[config.mk]
export PLATFORM = ihp-sg13g2
export DESIGN_NAME = imem_loader
export DESIGN_NICKNAME = d
export VERILOG_FILES = /design/src/rtl/imem_loader_pkg.sv /design/src/rtl/imem_loader_byte_packer.sv /design/src/rtl/imem_loader.sv
export SDC_FILE = /design/constraint.sdc
export NUM_CORES = 1
export LEC_CHECK = 0
export BUFFER_PORTS_ARGS = -buffer_cell sg13g2_buf_1
export CELL_PAD_IN_SITES_DETAIL_PLACEMENT = 0
export CELL_PAD_IN_SITES_GLOBAL_PLACEMENT = 1
export CORE_AREA = 20 20 214 217
export DETAILED_ROUTE_END_ITERATION = 8
export DIE_AREA = 0 0 234 237
export PLACE_DENSITY = 0.54
export SYNTH_ARGS = -nofsm -noshare
export SYNTH_HDL_FRONTEND = slang
export SYNTH_HIERARCHICAL = 1
export SYNTH_SLANG_ARGS = --single-unit
export TNS_END_PERCENT = 50
[constraint.sdc]
create_clock -name clk -period 2.5 [get_ports clk]
set_input_delay 0.25 -clock clk [delete_from_list [all_inputs] [get_ports clk]]
set_output_delay 0.25 -clock clk [all_outputs]
set_load 0.02 [all_outputs]
[src/rtl/imem_loader_pkg.sv]
// Shared types and constants for the boot-time instruction-memory loader.
// Frame layout: two length bytes, 4*N payload bytes, one XOR checksum byte.
package imem_loader_pkg;

  typedef enum logic [2:0] {
    S_LEN_HI = 3'd0,
    S_LEN_LO = 3'd1,
    S_DATA   = 3'd2,
    S_CSUM   = 3'd3,
    S_DONE   = 3'd4,
    S_ERR    = 3'd5
  } state_t;

  localparam int BYTES_PER_WORD = 4;
  localparam int LEN_BYTES      = 2;

  function automatic logic [7:0] csum_step(input logic [7:0] acc, input logic [7:0] data);
    return acc ^ data;
  endfunction

  // States in which the loader still consumes stream bytes.
  function automatic logic is_rx_state(input state_t s);
    case (s)
      S_LEN_HI, S_LEN_LO, S_DATA, S_CSUM: return 1'b1;
      default:                            return 1'b0;
    endcase
  endfunction

endpackage

[src/rtl/imem_loader_byte_packer.sv]
// Packs stream bytes MSB-first into 32-bit words; word_done marks the strobe
// carrying the final byte, with packed_word valid in that same cycle.
module byte_packer
  import imem_loader_pkg::*;
(
  input  logic        clk,
  input  logic        rst,
  input  logic [7:0]  data_byte,
  input  logic        strobe,
  input  logic        clear,
  output logic [31:0] packed_word,
  output logic        word_done
);

  localparam int CW = $clog2(BYTES_PER_WORD);
  localparam int SW = 8 * (BYTES_PER_WORD - 1);

  logic [CW-1:0] cnt_r;
  logic [SW-1:0] shift_r;

  assign packed_word = {shift_r, data_byte};
  assign word_done   = strobe && (cnt_r == CW'(BYTES_PER_WORD - 1));

  // Byte counter and shift register of the bytes preceding the last one.
  always_ff @(posedge clk or posedge rst) begin
    if (rst) begin
      cnt_r   <= '0;
      shift_r <= '0;
    end else if (clear) begin
      cnt_r   <= '0;
      shift_r <= '0;
    end else if (strobe) begin
      cnt_r   <= cnt_r + CW'(1);
      shift_r <= {shift_r[SW-9:0], data_byte};
    end
  end

endmodule

[src/rtl/imem_loader.sv]
// Boot loader: parses a length/payload/checksum frame, writes words to
// instruction memory from address 0 and releases the CPU only on success.
module imem_loader
  import imem_loader_pkg::*;
#(
  parameter int ADDR_WIDTH = 10
) (
  input  logic                  clk,
  input  logic                  rst,
  input  logic                  rx_valid,
  input  logic [7:0]            rx_data,
  output logic                  rx_ready,
  output logic                  im_we,
  output logic [ADDR_WIDTH-1:0] im_addr,
  output logic [31:0]           im_wdata,
  output logic                  cpu_rst,
  output logic                  load_done,
  output logic                  load_err,
  output logic [ADDR_WIDTH:0]   word_cnt
);

  localparam int LEN_W = 8 * LEN_BYTES;
  localparam logic [LEN_W:0] CAPACITY = (LEN_W + 1)'(2 ** ADDR_WIDTH);

  state_t                state_r;
  state_t                state_s;
  logic [LEN_W-1:0]      len_r;
  logic [7:0]            xor_r;
  logic [ADDR_WIDTH:0]   word_cnt_r;
  logic [ADDR_WIDTH:0]   cnt_next_s;
  logic                  im_we_r;
  logic [ADDR_WIDTH-1:0] im_addr_r;
  logic [31:0]           im_wdata_r;
  logic                  cpu_rst_r;
  logic                  load_done_r;
  logic                  load_err_r;

  logic                  rx_ready_s;
  logic                  accept_s;
  logic [LEN_W-1:0]      len_full_s;
  logic                  len_too_big_s;
  logic                  len_zero_s;
  logic                  last_word_s;
  logic                  pack_strobe_s;
  logic                  pack_clear_s;
  logic [31:0]           packed_word_s;
  logic                  word_done_s;

  // Ready drops during reset even though the state already reads S_LEN_HI.
  assign rx_ready_s    = is_rx_state(state_r) && !rst;
  assign accept_s      = rx_valid && rx_ready_s;
  assign len_full_s    = {len_r[LEN_W-1:8], rx_data};
  assign len_too_big_s = {1'b0, len_full_s} > CAPACITY;
  assign len_zero_s    = (len_full_s == {LEN_W{1'b0}});
  assign cnt_next_s    = word_cnt_r + {{ADDR_WIDTH{1'b0}}, 1'b1};
  assign last_word_s   = ({1'b0, len_r} == (LEN_W + 1)'(cnt_next_s));
  assign pack_strobe_s = accept_s && (state_r == S_DATA);
  assign pack_clear_s  = (state_r != S_DATA);

  byte_packer u_packer (
    .clk         (clk),
    .rst         (rst),
    .data_byte   (rx_data),
    .strobe      (pack_strobe_s),
    .clear       (pack_clear_s),
    .packed_word (packed_word_s),
    .word_done   (word_done_s)
  );

  // State register.
  always_ff @(posedge clk or posedge rst) begin
    if (rst) begin
      state_r <= S_LEN_HI;
    end else begin
      state_r <= state_s;
    end
  end

  // Frame sequencing; DONE and ERR are terminal until reset.
  always_comb begin
    state_s = state_r;
    case (state_r)
      S_LEN_HI: begin
        if (accept_s) state_s = S_LEN_LO;
        else          state_s = state_r;
      end
      S_LEN_LO: begin
        if (!accept_s)         state_s = state_r;
        else if (len_too_big_s) state_s = S_ERR;
        else if (len_zero_s)    state_s = S_CSUM;
        else                    state_s = S_DATA;
      end
      S_DATA: begin
        if (word_done_s && last_word_s) state_s = S_CSUM;
        else                            state_s = state_r;
      end
      S_CSUM: begin
        if (!accept_s)              state_s = state_r;
        else if (rx_data == xor_r)  state_s = S_DONE;
        else                        state_s = S_ERR;
      end
      S_DONE:  state_s = S_DONE;
      S_ERR:   state_s = S_ERR;
      default: state_s = S_ERR;
    endcase
  end

  // Length capture, checksum accumulation, write issue and status registers.
  always_ff @(posedge clk or posedge rst) begin
    if (rst) begin
      len_r       <= '0;
      xor_r       <= 8'h00;
      word_cnt_r  <= '0;
      im_we_r     <= 1'b0;
      im_addr_r   <= '0;
      im_wdata_r  <= 32'h0000_0000;
      cpu_rst_r   <= 1'b1;
      load_done_r <= 1'b0;
      load_err_r  <= 1'b0;
    end else begin
      im_we_r <= word_done_s;
      if (word_done_s) begin
        im_addr_r  <= word_cnt_r[ADDR_WIDTH-1:0];
        im_wdata_r <= packed_word_s;
        word_cnt_r <= cnt_next_s;
      end
      if (accept_s && (state_r == S_LEN_HI)) len_r[LEN_W-1:8] <= rx_data;
      if (accept_s && (state_r == S_LEN_LO)) len_r <= len_full_s;
      // The checksum byte itself is compared, never folded in.
      if (accept_s && (state_r != S_CSUM)) xor_r <= csum_step(xor_r, rx_data);
      cpu_rst_r   <= (state_s != S_DONE);
      load_done_r <= (state_s == S_DONE);
      load_err_r  <= (state_s == S_ERR);
    end
  end

  assign rx_ready  = rx_ready_s;
  assign im_we     = im_we_r;
  assign im_addr   = im_addr_r;
  assign im_wdata  = im_wdata_r;
  assign cpu_rst   = cpu_rst_r;
  assign load_done = load_done_r;
  assign load_err  = load_err_r;
  assign word_cnt  = word_cnt_r;

endmodule

Yosys cells after proc, flatten, opt, wreduce, memory -nomap -nowiden
Index checks and enable logic that the tools add are counted.

cells by class
  add/subtract/negate cells = 2
  multipliers = 0
  div/mod/pow operators = 0
  magnitude comparators = 1
  equal/unequal tests = 12
  shift-type cells = 0
  mux-type cells = 13
  bitwise gates (word level) = 2
  reduce and logical (&&, ||, !) cells = 14

operators by type and width
  operator                                                                           number
  24-bit 2-to-1 mux                                                                  2
  16-bit by 11-bit == test with 1-bit output                                         1
  16-bit by 11-bit greater-than comparator with 1-bit output, second input constant  1
  16-bit zero test                                                                   1
  3-bit 2-to-1 mux                                                                   5
  3-bit case mux with 5 select lines                                                 1
  11-bit by 1-bit adder with 11-bit output, second input constant                    1
  3-bit == test, second input constant                                               3
  8-bit == test                                                                      1
  1-bit logical AND                                                                  8
  8-bit XOR                                                                          1
  3-bit by 2-bit == test with 1-bit output, second input constant                    2
  3-bit by 2-bit inequality test with 1-bit output, second input constant            2
  2-bit 2-to-1 mux                                                                   2
  4-bit OR reduction                                                                 1
  3-bit by 1-bit == test with 1-bit output, second input constant                    1
  3-bit zero test                                                                    1
  1-bit 2-to-1 mux                                                                   3
  3-bit inequality test, second input constant                                       1
  2-bit by 1-bit adder with 2-bit output, second input constant                      1
  2-bit == test, second input constant                                               1
  2-bit AND reduction                                                                1
  2-bit nonzero test                                                                 1
  1-bit zero test                                                                    1
  1-bit inverter                                                                     1

word-level totals
  flip-flop bits (word level) = 110
  bits in latches = 0
  RAM bits = 0
  ROM bits = 0
  input bits = 11
  output and inout bits = 58
  word-level logic and storage cells = 57
  memories = 0

Longest topological paths before layout
Gate-level depths: netlist (run 1).

  depth after elaboration = 11
  mapped depth = 12
  gate-level depth less buffers = 9

By module
The synthesis (run 1) kept the hierarchy.

by module, submodules not included
  module       instances  cells each  area each (um2)  sequential area each (um2)
  imem_loader  1          301         6,831.2          4,115.1
  byte_packer  1          123         2,429.5          1,273.7

Worst setup path after synthesis (run 1)
OpenSTA, ideal clock, no wires.

  path type = input to register
  from = in rst
  to = reg load_err_r, in the netlist load_err
  arrival time = 1.824 ns
  path slack = 0.551 ns
  stages on the path = 12
  cell sequence = nor2_1 > nand2_1 > nor2_1 > buf_16 > buf_8 > and3_1 > buf_1 > o21ai_1 > or4_1 > nor4_2 > nand4_1 > a21oi_1

on the way
  word-level cells in the longest chain between the ends = 9
  elaborated cells between the ends (all ways) = 12
  those cells by class = eq/ne (1); mux (5); reduce/logical (6)

RTL lines
  element                             RTL line                       RTL
  from (decl)                         imem_loader.sv:9               input logic rst,
  1-bit zero test (no source line)    -
  1-bit logical AND                   imem_loader.sv:50              assign rx_ready_s = is_rx_state(state_r) && !rst;
  1-bit logical AND                   imem_loader.sv:51              assign accept_s = rx_valid && rx_ready_s;
  1-bit logical AND                   imem_loader.sv:57              assign pack_strobe_s = accept_s && (state_r == S_DATA);
  via pack_strobe_s                   imem_loader.sv:44              logic pack_strobe_s;
  1-bit logical AND                   imem_loader_byte_packer.sv:22  assign word_done = strobe && (cnt_r == CW'(BYTES_PER_WORD - 1));
  via word_done_s                     imem_loader.sv:47              logic word_done_s;
  1-bit logical AND                   imem_loader.sv:94              if (word_done_s && last_word_s) state_s = S_CSUM;
  3-bit 2-to-1 mux                    imem_loader.sv:94
  3-bit case mux with 5 select lines  imem_loader.sv:82              case (state_r)
  3-bit == test                       imem_loader.sv:133             load_err_r <= (state_s == S_ERR);
  to (signal assigned)                imem_loader.sv:133
  to (decl)                           imem_loader.sv:36              logic load_err_r;

The timed path passes the listed nets, and every way through them passes these cells.
A chain may end at the register's enable or synchronous reset.

Worst setup path after layout (run 1)
  from = reg state_r[1]
  to = reg load_err_r, in the netlist load_err

on the way
  word-level cells in the longest chain between the ends = 11
  elaborated cells between the ends (all ways) = 18
  those cells by class = eq/ne (5); mux (6); reduce/logical (7)

RTL lines
  element                                                           RTL line                                  RTL
  from (decl)                                                       imem_loader.sv:25                         state_t state_r;
  from (signal assigned)                                            imem_loader.sv:75                         state_r <= state_s;
  3-bit by 2-bit == test with 1-bit output (tied with other cells)  imem_loader_pkg.sv:23, imem_loader.sv:57
  4-bit OR reduction                                                imem_loader_pkg.sv:23                     case (s)
  1-bit 2-to-1 mux                                                  imem_loader_pkg.sv:23
  1-bit logical AND                                                 imem_loader.sv:50
  1-bit logical AND                                                 imem_loader.sv:51
  1-bit logical AND (*)                                             imem_loader.sv:57
  via pack_strobe_s                                                 imem_loader.sv:44
  1-bit logical AND (*)                                             imem_loader_byte_packer.sv:22
  via word_done_s                                                   imem_loader.sv:47
  1-bit logical AND (*)                                             imem_loader.sv:94
  3-bit 2-to-1 mux (*)                                              imem_loader.sv:94
  3-bit case mux with 5 select lines (*)                            imem_loader.sv:82
  3-bit == test (*)                                                 imem_loader.sv:133

Mark *: on every way through the listed nets, which the timed path passes. The rest lies on a longest branch.

==> flow_summary_export.csv, run 1 <==
group,metric,value,unit
outcome,status,"finished, violations left",
outcome,violations,"fanout limit",
synthesis,avgSynthCellArea,21.8,um2
cts,clk_path_buf_depth,2,
synthesis,post_synth_instance_area,9260,um2
sta,hold_violations,0,
placed_design,place_inst,505,
cts,cts_setup_buffers,0,
cts,clock_latency,300,ps
cts,cts_tree,"done",
cts,cts_root_buffer,"sg13g2_buf_8",
floorplanning,die-area,55500,um2
cells_and_area,final_layout_size_suffix_gt1_share,8.78,%
floorplanning,io_pins,69,
cells_and_area,post-route-cell-area,10400,um2
synthesis,synth.top_cells.by_area,"sg13g2_dfrbpq_1 (58%), sg13g2_mux2_1 (12%), sg13g2_nand2_1 (3.9%)",
critical_path,critPathCaptureType,"flop",
hold_path,hp-class,"input port to flop",
pwr,ir_worst_vdd,4250,uV
sta,slew_headroom,85.0,%
cts,tritoncts.num_buffers,17,
pwr,leakage_component_of_the_power,1.73,uW
floorplanning,die_height,237,um
synthesis,number_of_flip_flops_and_latches_in_the_synthesized_netlist,110,
cts,cts-hold-fix-buffers,0,
sta,timing.final.setup_violations,0,
routing,drt-wirelength-per-cell,32.0,um
placed_design,routabilityCongestion,0.504,
routing,final_routed_drc_violation_total,0,
floorplanning,initial_core_util,24.8,%
sta,finClkSkew,5.79,ps
routing,remaining_antenna_violation_count,0,
cts,postcts_resize_cnt,0,
cells_and_area,fin_nets,535,
critical_path,required,2660,ps
grt,maximum_number_of_pins_on_one_net_before_global_route_repair,17,
sta,fin_ws,761,ps
pwr,comb_power_share,8.7,%
cts,tritoncts_sink_count,110,
pwr,power.net_switching,794,uW
floorplanning,floorplan.tapcells,0,
cells_and_area,layout-area-overhead-vs-synth,12.0,%
cts,clk_transition_reported_paths,30,ps
cts,ctsHtreeMaxLevel,4,
critical_path,critPathLaunchType,"flop",
placed_design,post_dp_cell_area,9610,um2
floorplanning,fp_rows,51,
synthesis,synth.net_count,435,
routing,first_pass_iters,4,
pwr,power.internal,3850,uW
synthesis,postSynth.topFlopCell,"sg13g2_dfrbpq_1",
pwr,seq_power_share,60.0,%
synthesis,cells_after_synth,424,
sta,grt_setup_unrepaired,"no",
critical_path,worstPathArrival,1900,ps
synthesis,ys_types,31,
synthesis,synth_warnings,4,
synthesis,synth_top_area_cell,"sg13g2_dfrbpq_1",
synthesis,synth_seq_area_share,58.2,%
routing,drt-vias-per-instance,6.09,
grt,globalRoute.totalOverflow,0,
routing,drt_first_iter_violations,111,
grt,antenna_violations_before_repair,0,
job,cap_violations,0,
pwr,power-per-cell-area,448,nW/um2
sta,achievable-frequency,575,MHz
grt,grt_first_pass_wirelength,26000,um
routing,routed-via-count,3192,
sta,tightestPinTransition,376,ps
pwr,power.share.switching,17.1,%
sta,fin_crit,1740,ps
critical_path,setup.worst_path.class,"flop to flop",
synthesis,yosysTopAreaCellShare,58.2,%
cells_and_area,diodes,0,
grt,global_route.usage.total,4.23,%
cells_and_area,final_core_utilization,27.8,%
pwr,power.share.clock,31.3,%
critical_path,ff2ff_setup_slack,760,ps
sta,fin_tns_setup,0,ps
cells_and_area,finalNonFillerCells,524,
placed_design,preCtsSetupSlack,621,ps
floorplanning,core-area,37300,um2
floorplanning,die_width,234,um
sta,timing.final.crit_share,69.6,%
sta,drv_fanout,1,
placed_design,buffer_ports.inserted,68,
routing,wirelength,16800,um
grt,vias_in_the_first_global_route,3661,
sta,maxSlewViolCount,0,
critical_path,crit_path_max_fanout,7,
placed_design,place_hpwl,12900,um
==> power groups by stage <==
stage | logic, uW | registers (uW) | clock network [uW]
finish | 404 | 2780 | 1450
global route | 449 | 2810 | 1550
global placement | 400 | 2800 | 0
detailed placement | 404 | 2810 | 0
CTS | 407 | 2790 | 1490
floorplan | 310 | 2790 | 0
==> worst max-delay path, cell delays in order (launching register included) <==
cell             delay, ps
sg13g2_dfrbpq_1        230
sg13g2_nor2b_1         180
sg13g2_nand2b_1        110
sg13g2_nor2_1           90
sg13g2_and3_1          270
sg13g2_o21ai_1          90
sg13g2_or4_1           180
sg13g2_nor4_2          160
sg13g2_nand4_1         180
sg13g2_a21oi_1         110
==> worst paths after layout <==
kind | start | endpoint | cells past startpoint
worst min register to register | xor_r[0] | xor_r[0] | 1
max in group asynchronous | rst | im_wdata[15] | 5
worst min-delay path | rx_data[0] | u_packer/shift_r[0] | 3
worst max-delay path | state_r[1] | load_err | 9
worst max register to register | state_r[1] | load_err | 9
min in group asynchronous | rst | u_packer/cnt_r[0] | 2
==> registers in the layout, summed over array words and instances (netlist names), 2 cells and up <==
| name | count |
|---|---|
| u_packer/shift_r | 24 |
| u_packer/cnt_r | 2 |
| word_cnt | 11 |
| len_r | 16 |
| im_wdata | 32 |
| xor_r | 8 |
| im_addr | 10 |
| state_r | 3 |
==> metal layers <==
metal   global-route usage, %  vias up  wire [um]
Metal4                      0        0          8
Metal5                      0        -          0
Metal1                      -     1715          -
Metal3                   7.56        4       8290
Metal2                   9.55     1473       8470
==> layout by cell type, fill, tap and decap left out, types with 6 or more instances in the layout <==
| cell | n |
|---|---|
| sg13g2_a21oi_1 | 7 |
| sg13g2_a21oi_2 | 24 |
| sg13g2_buf_1 | 107 |
| sg13g2_buf_16 | 16 |
| sg13g2_dfrbpq_1 | 110 |
| sg13g2_inv_1 | 12 |
| sg13g2_mux2_1 | 60 |
| sg13g2_nand2_1 | 50 |
| sg13g2_nand2b_1 | 34 |
| sg13g2_nand3_1 | 10 |
| sg13g2_nand4_1 | 6 |
| sg13g2_nor2_1 | 8 |
| sg13g2_nor2b_1 | 7 |
| sg13g2_nor4_1 | 6 |
| sg13g2_o21ai_1 | 10 |
| sg13g2_xnor2_1 | 24 |
| sg13g2_xor2_1 | 11 |
==> area by class of cell <==
cell class,instances,area (um2)
Inverter,10,54.4
Clock inverter,2,10.9
Fill cell,2472,26900
Timing Repair Buffer,108,786
Sequential cell,110,5390
Multi-Input combinational cell,277,3380
Clock buffer,17,749
==> metrics by stage <==
step,power [uW],hold slack [ps]
final,4640,266
after global routing,4810,264
after CTS,4690,253
after detailed placement,3210,281
after global placement,3200,282
after floorplan,3100,268
==> kinds of logic (layout without fill, tap and decap cells) <==
family,after synthesis,after routing,share of synthesized area [%]
and+or+nand+nor,139,139,13.4
DFF,110,110,58.2
muxes,61,61,12.0
AOI/OAI and AO/OA,42,42,5.58
buffers and inverters,37,137,5.33
xor gates and xnor gates,35,35,5.49
==> cell usage after synthesis (7+ instances only) <==
cell type	n
sg13g2_mux2_1	60
sg13g2_nand2b_1	34
sg13g2_inv_1	10
sg13g2_xnor2_1	24
sg13g2_dfrbpq_1	110
sg13g2_o21ai_1	10
sg13g2_a21oi_2	24
sg13g2_a21oi_1	7
sg13g2_nand3_1	10
sg13g2_nand2_1	50
sg13g2_nor2_1	8
sg13g2_xor2_1	11
sg13g2_buf_1	16
sg13g2_nor2b_1	7
Note: power is estimated with default switching activity, not from simulation.
==> run 2, diff against run 1 <==
--- a/config.mk
+++ b/config.mk
@@ -11,7 +11,7 @@
 export CORE_AREA = 20 20 214 217
 export DETAILED_ROUTE_END_ITERATION = 8
 export DIE_AREA = 0 0 234 237
-export PLACE_DENSITY = 0.54
+export PLACE_DENSITY = 0.56
 export SYNTH_ARGS = -nofsm -noshare
 export SYNTH_HDL_FRONTEND = slang
 export SYNTH_HIERARCHICAL = 1
==> constraint.sdc (replaced) <==
create_clock -name clk -period 1.44 [get_ports clk]
set_input_delay 0.144 -clock clk [delete_from_list [all_inputs] [get_ports clk]]
set_output_delay 0.144 -clock clk [all_outputs]
set_load 0.02 [all_outputs]
==> flow_summary_export.csv, run 2 (same netlist as run 1, synthesis figures left out) <==
group,metric,value,unit
outcome,status,"finished, violations left",
outcome,violations,"fanout limit, setup timing",
sta,timing.final.setup_violations,3,
pwr,power-per-cell-area,766,nW/um2
pwr,totalPowerFinal,8260,uW
cts,cts_tree,"done",
floorplanning,fp_rows,51,
floorplanning,io_pins,69,
cts,clk_path_buf_depth,2,
cells_and_area,final_layout_size_suffix_gt1_share,12.5,%
cells_and_area,fin_nets,565,
placed_design,buffer_ports.inserted,68,
cts,clock_latency,310,ps
routing,wirelength,18200,um
grt,maximum_number_of_pins_on_one_net_before_global_route_repair,17,
sta,slew_headroom,84.7,%
floorplanning,floorplan.tapcells,0,
floorplanning,die-area,55500,um2
sta,tightestPinTransition,384,ps
placed_design,place_inst,531,
cts,ctsHtreeMaxLevel,4,
routing,first_pass_iters,4,
cells_and_area,finalNonFillerCells,567,
sta,finClkSkew,17.1,ps
grt,global_route.usage.total,4.55,%
hold_path,hp-class,"input port to flop",
placed_design,place_hpwl,14100,um
cts,tritoncts_sink_count,110,
routing,routed-via-count,3388,
cells_and_area,register_area,5390,um2
cells_and_area,layout-area-overhead-vs-synth,16.4,%
sta,hold_violations,0,
floorplanning,initial_core_util,24.8,%
placed_design,routabilityCongestion,0.493,
sta,whs,108,ps
cells_and_area,layout_commonest_cell,"sg13g2_buf_1",
cells_and_area,largest_register_ff_count,32,
critical_path,setup.worst_path.class,"flop to flop",
critical_path,crit_path_max_fanout,3,
routing,drt-vias-per-instance,5.98,
cells_and_area,multi_input_area,3390,um2
critical_path,required,1620,ps
cts,clk_transition_reported_paths,30,ps
sta,fin_ws,-36.2,ps
cts,tritoncts.num_buffers,17,
cells_and_area,diodes,0,
grt,grt_first_pass_wirelength,27700,um
sta,maxSlewViolCount,0,
placed_design,preCtsSetupSlack,-10.5,ps
cells_and_area,fillCellCount,2468,
routing,remaining_antenna_violation_count,0,
critical_path,critPathCaptureType,"flop",
sta,drv_fanout,1,
grt,antenna_violations_before_repair,0,
critical_path,critPathLaunchType,"flop",
routing,drt-wirelength-per-cell,32.1,um
floorplanning,core-area,37300,um2
floorplanning,die_height,237,um
grt,globalRoute.totalOverflow,0,
sta,grt_setup_unrepaired,"yes",
routing,drt_first_iter_violations,95,
routing,final_routed_drc_violation_total,0,
pwr,leakage_component_of_the_power,1.71,uW
job,cap_violations,0,
pwr,ir_worst_vdd,18000,uV
cts,cts_root_buffer,"sg13g2_buf_8",
critical_path,worstPathArrival,1650,ps
grt,vias_in_the_first_global_route,3749,
sta,achievable-frequency,677,MHz
sta,timing.final.crit_share,103,%
cells_and_area,mostFrequentLayoutCells,"sg13g2_buf_1 (133), sg13g2_dfrbpq_1 (108), sg13g2_mux2_1 (60)",
floorplanning,die_width,234,um
sta,fin_crit,1480,ps
[run 2: cell count changes in the layout (fill, tap and decap cells not counted), moves of 2 or more]
| cell | before | now |
|---|---|---|
| sg13g2_dfrbpq_1 | 110 | 108 |
| sg13g2_dfrbpq_2 | 0 | 2 |
| sg13g2_buf_8 | 1 | 4 |
| sg13g2_nor2_2 | 0 | 2 |
| sg13g2_buf_2 | 1 | 14 |
| sg13g2_nor2_1 | 8 | 6 |
| sg13g2_buf_1 | 107 | 133 |
[run 2: worst max-delay path: stages (launching register included)]
cell and delay, ps:
sg13g2_dfrbpq_2 180, sg13g2_nor2b_2 120, sg13g2_nand2b_1 90, sg13g2_nor2_2 80
sg13g2_and3_2 160, sg13g2_o21ai_1 50, sg13g2_or4_1 180, sg13g2_nor4_2 180
sg13g2_buf_1 110, sg13g2_and4_1 150, sg13g2_nor3_1 50
[run 2: metrics by stage]
step           util [%]  cell area, um2  TNS [ps]
3_3_place_gp       26.5            9880         0
4_1_cts            28.8           10700     -15.2
2_1_floorplan         -            9320     -1710
3_5_place_dp       26.5            9880     -28.8
5_1_grt            28.9           10800      -538
6_report           28.9           10800     -84.9
[run 2: path summary, 6_finish.rpt]
kind                            start                   to  slack, ps  depth (start not counted)
max reg2reg                state_r[1]              cpu_rst        -40                         10
min in group asynchronous         rst  u_packer/shift_r[7]        330                          3
max                        state_r[1]              cpu_rst        -40                         10
min                        rx_data[1]  u_packer/shift_r[1]        110                          3
max in group asynchronous         rst              cpu_rst        750                          5
min reg2reg                im_addr[0]           im_addr[0]        290                          2
[run 2: layout make-up]
cell class	count	share of cell area, %
clock inverters	2	0.101
multi-input cells	277	31.5
clock buffers	30	7.83
flip-flops and latches	110	50.0
inverters	10	0.522
repair buffers	138	10.0
[run 2: power breakdown]
group | internal [uW] | switching [uW]
clock | 1770 | 913
sequential | 4640 | 200
combinational | 389 | 344
total | 6800 | 1460
[run 2: timing repair]
| action | 4_1_cts | 5_1_grt |
|---|---|---|
| resized for setup | 1 | 8 |
| endpoints found under the setup margin | 3 | 24 |
| setup buffers | 0 | 4 |
| pin swaps | 0 | 7 |
| hold buffers | 0 | 0 |
[run 2: metal layers]
metal | GRT usage (%) | routed length [um] | part of all wire, %
Metal2 | 10.7 | 9200 | 51
Metal3 | 7.83 | 8860 | 49
Metal4 | 0 | 139 | 0.76
Metal5 | 0 | 0 | 0
==> run 3, diff against run 2 <==
--- a/config.mk
+++ b/config.mk
@@ -8,10 +8,11 @@
 export BUFFER_PORTS_ARGS = -buffer_cell sg13g2_buf_1
 export CELL_PAD_IN_SITES_DETAIL_PLACEMENT = 0
 export CELL_PAD_IN_SITES_GLOBAL_PLACEMENT = 1
-export CORE_AREA = 20 20 214 217
+export CORE_AREA = 20 20 197 200
 export DETAILED_ROUTE_END_ITERATION = 8
-export DIE_AREA = 0 0 234 237
-export PLACE_DENSITY = 0.56
+export DIE_AREA = 0 0 217 220
+export HOLD_SLACK_MARGIN = 0.02
+export PLACE_DENSITY = 0.63
 export SYNTH_ARGS = -nofsm -noshare
 export SYNTH_HDL_FRONTEND = slang
 export SYNTH_HIERARCHICAL = 1
==> flow_summary_export.csv, run 3 (same netlist as run 1, synthesis figures left out) <==
group,metric,value,unit
outcome,status,"finished, violations left",
outcome,violations,"fanout limit, setup timing",
cts,tritoncts_sink_count,110,
placed_design,routabilityCongestion,0.517,
cts,clk_path_buf_depth,2,
critical_path,worstPathCellList,"nor2b_2 -> nand2b_1 -> nor2_2 -> and3_1 -> o21ai_1 -> or4_1 -> nor4_2 -> nand4_1 -> buf_2 -> a21oi_2",
critical_path,crit-reg2reg-capture,"load_err",
grt,grt_first_pass_wirelength,26200,um
grt,globalRoute.totalOverflow,0,
sta,timing.final.setup_violations,1,
pwr,leakage_component_of_the_power,1.30,uW
sta,fin_ws,-2.26,ps
critical_path,critical_path.reg2reg.startpoint,"state_r[1]",
critical_path,worstPathArrival,1620,ps
cts,clk_transition_reported_paths,30,ps
sta,maxSlewViolCount,0,
sta,tightestPinTransition,361,ps
cts,ctsHtreeMaxLevel,4,
routing,routed-via-count,3341,
grt,maximum_number_of_pins_on_one_net_before_global_route_repair,17,
cells_and_area,diodes,0,
job,cap_violations,0,
routing,wirelength,17200,um
sta,slew_headroom,85.6,%
cells_and_area,fillCellCount,1943,
critical_path,reg2regPathDepth,10,
hold_path,min_delay_path_depth,2,
hold_path,hp-class,"input port to flop",
pwr,power-per-cell-area,764,nW/um2
sta,whs,123,ps
routing,drt-wirelength-per-cell,30.2,um
cts,tritoncts.num_buffers,17,
cells_and_area,layout-area-overhead-vs-synth,16.3,%
critical_path,cpPeakStageDelay,180,ps
sta,fin_tns_setup,-2.26,ps
hold_path,holdCritStartpoint,"rx_data[0]",
cells_and_area,largest_register_ff_count,32,
sta,finClkSkew,2.13,ps
floorplanning,die_height,220,um
floorplanning,floorplan.tapcells,0,
sta,grt_setup_unrepaired,"yes",
routing,final_routed_drc_violation_total,0,
routing,drt_first_iter_violations,126,
floorplanning,core-area,30700,um2
grt,global_route.usage.total,5.02,%
critical_path,critPathCaptureType,"flop",
cells_and_area,fin_nets,568,
placed_design,place_hpwl,13300,um
floorplanning,fp_rows,46,
sta,hold_violations,0,
pwr,ir_worst_vdd,12900,uV
sta,timing.final.crit_share,100,%
critical_path,setup.worst_path.class,"flop to flop",
sta,drv_fanout,1,
floorplanning,die_width,217,um
cts,cts_tree,"done",
sta,achievable-frequency,693,MHz
sta,fin_crit,1440,ps
floorplanning,io_pins,69,
critical_path,slowest_stage,"sg13g2_dfrbpq_2",
cells_and_area,final_layout_size_suffix_gt1_share,11.4,%
critical_path,ff2ff_setup_slack,-2,ps
cts,clock_latency,300,ps
cts,cts_root_buffer,"sg13g2_buf_8",
placed_design,buffer_ports.inserted,68,
routing,first_pass_iters,4,
cells_and_area,layout_commonest_cell,"sg13g2_buf_1",
floorplanning,initial_core_util,30.2,%
grt,antenna_violations_before_repair,0,
grt,vias_in_the_first_global_route,3743,
hold_path,whs_endpoint,"len_r[0]",
routing,remaining_antenna_violation_count,0,
routing,drt-vias-per-instance,5.86,
floorplanning,die-area,47700,um2
critical_path,crit_path_max_fanout,2,
critical_path,required,1610,ps
critical_path,critPathLaunchType,"flop",
cells_and_area,mostFrequentLayoutCells,"sg13g2_buf_1 (142), sg13g2_dfrbpq_1 (108), sg13g2_mux2_1 (60)",
-- run 3: metrics by stage --
step / cell area [um2] / cells / util, % / power, uW / worst slack (ps)
final: 10800 / 570 / 35.1 / 8230 / -2.26
after global routing: 10800 / 570 / 35.1 / 8520 / -122
after CTS: 10700 / 567 / 34.9 / 8290 / 25.8
after detailed placement: 9880 / 535 / 32.2 / 5600 / 35.0
after global placement: 9880 / 535 / 32.2 / 5580 / 67.5
after floorplan: 9320 / 424 / - / 5380 / -156
-- run 3: repair_timing --
| item | 4_1_cts | 5_1_grt |
|---|---|---|
| setup buffers | 0 | 3 |
| endpoints found under the setup margin | 0 | 24 |
| resized for setup | 0 | 5 |
| endpoints found under the hold margin | 0 | 0 |
| hold buffers | 0 | 0 |
-- run 3: layer usage --
| layer | vias up | track usage [%] | routed length [um] |
|---|---|---|---|
| Metal1 | 1806 | - | - |
| Metal3 | 24 | 8.38 | 7970 |
| Metal5 | - | 0 | 0 |
| Metal2 | 1511 | 12.0 | 9110 |
| Metal4 | 0 | 0.103 | 113 |
-- run 3: final cells by class --
cell class / instances / area, um2 / share of cell area, %
clock buffers: 30 / 844 / 7.84
clock inverters: 2 / 10.9 / 0.101
inverters: 10 / 56.2 / 0.522
multi-input cells: 277 / 3400 / 31.6
flip-flops and latches: 110 / 5390 / 50.1
repair buffers: 141 / 1070 / 9.89
-- run 3: worst max path at each step --
stage	start	endpoint	slack, ps	cells after the start
final	state_r[1]	load_err	-2	10
after global routing	state_r[1]	load_err	-120	10
after CTS	state_r[1]	load_err	30	9
after detailed placement	state_r[1]	u_packer/shift_r[16]	30	9
after global placement	state_r[1]	load_err	70	9
after floorplan	state_r[1]	load_err	-160	12
-- run 3: power breakdown --
part	internal, uW	switching [uW]
Sequential	4640	194
Clock	1770	892
Combinational	390	343
Total	6800	1430
-- run 3: worst max-delay path: cells and delay by family (launching register included) --
family                 cells  cell delay, ps
AOI/OAI and AO/OA          2             120
DFF                        1             180
buffers and inverters      1             120
and+or+nand+nor            7             900
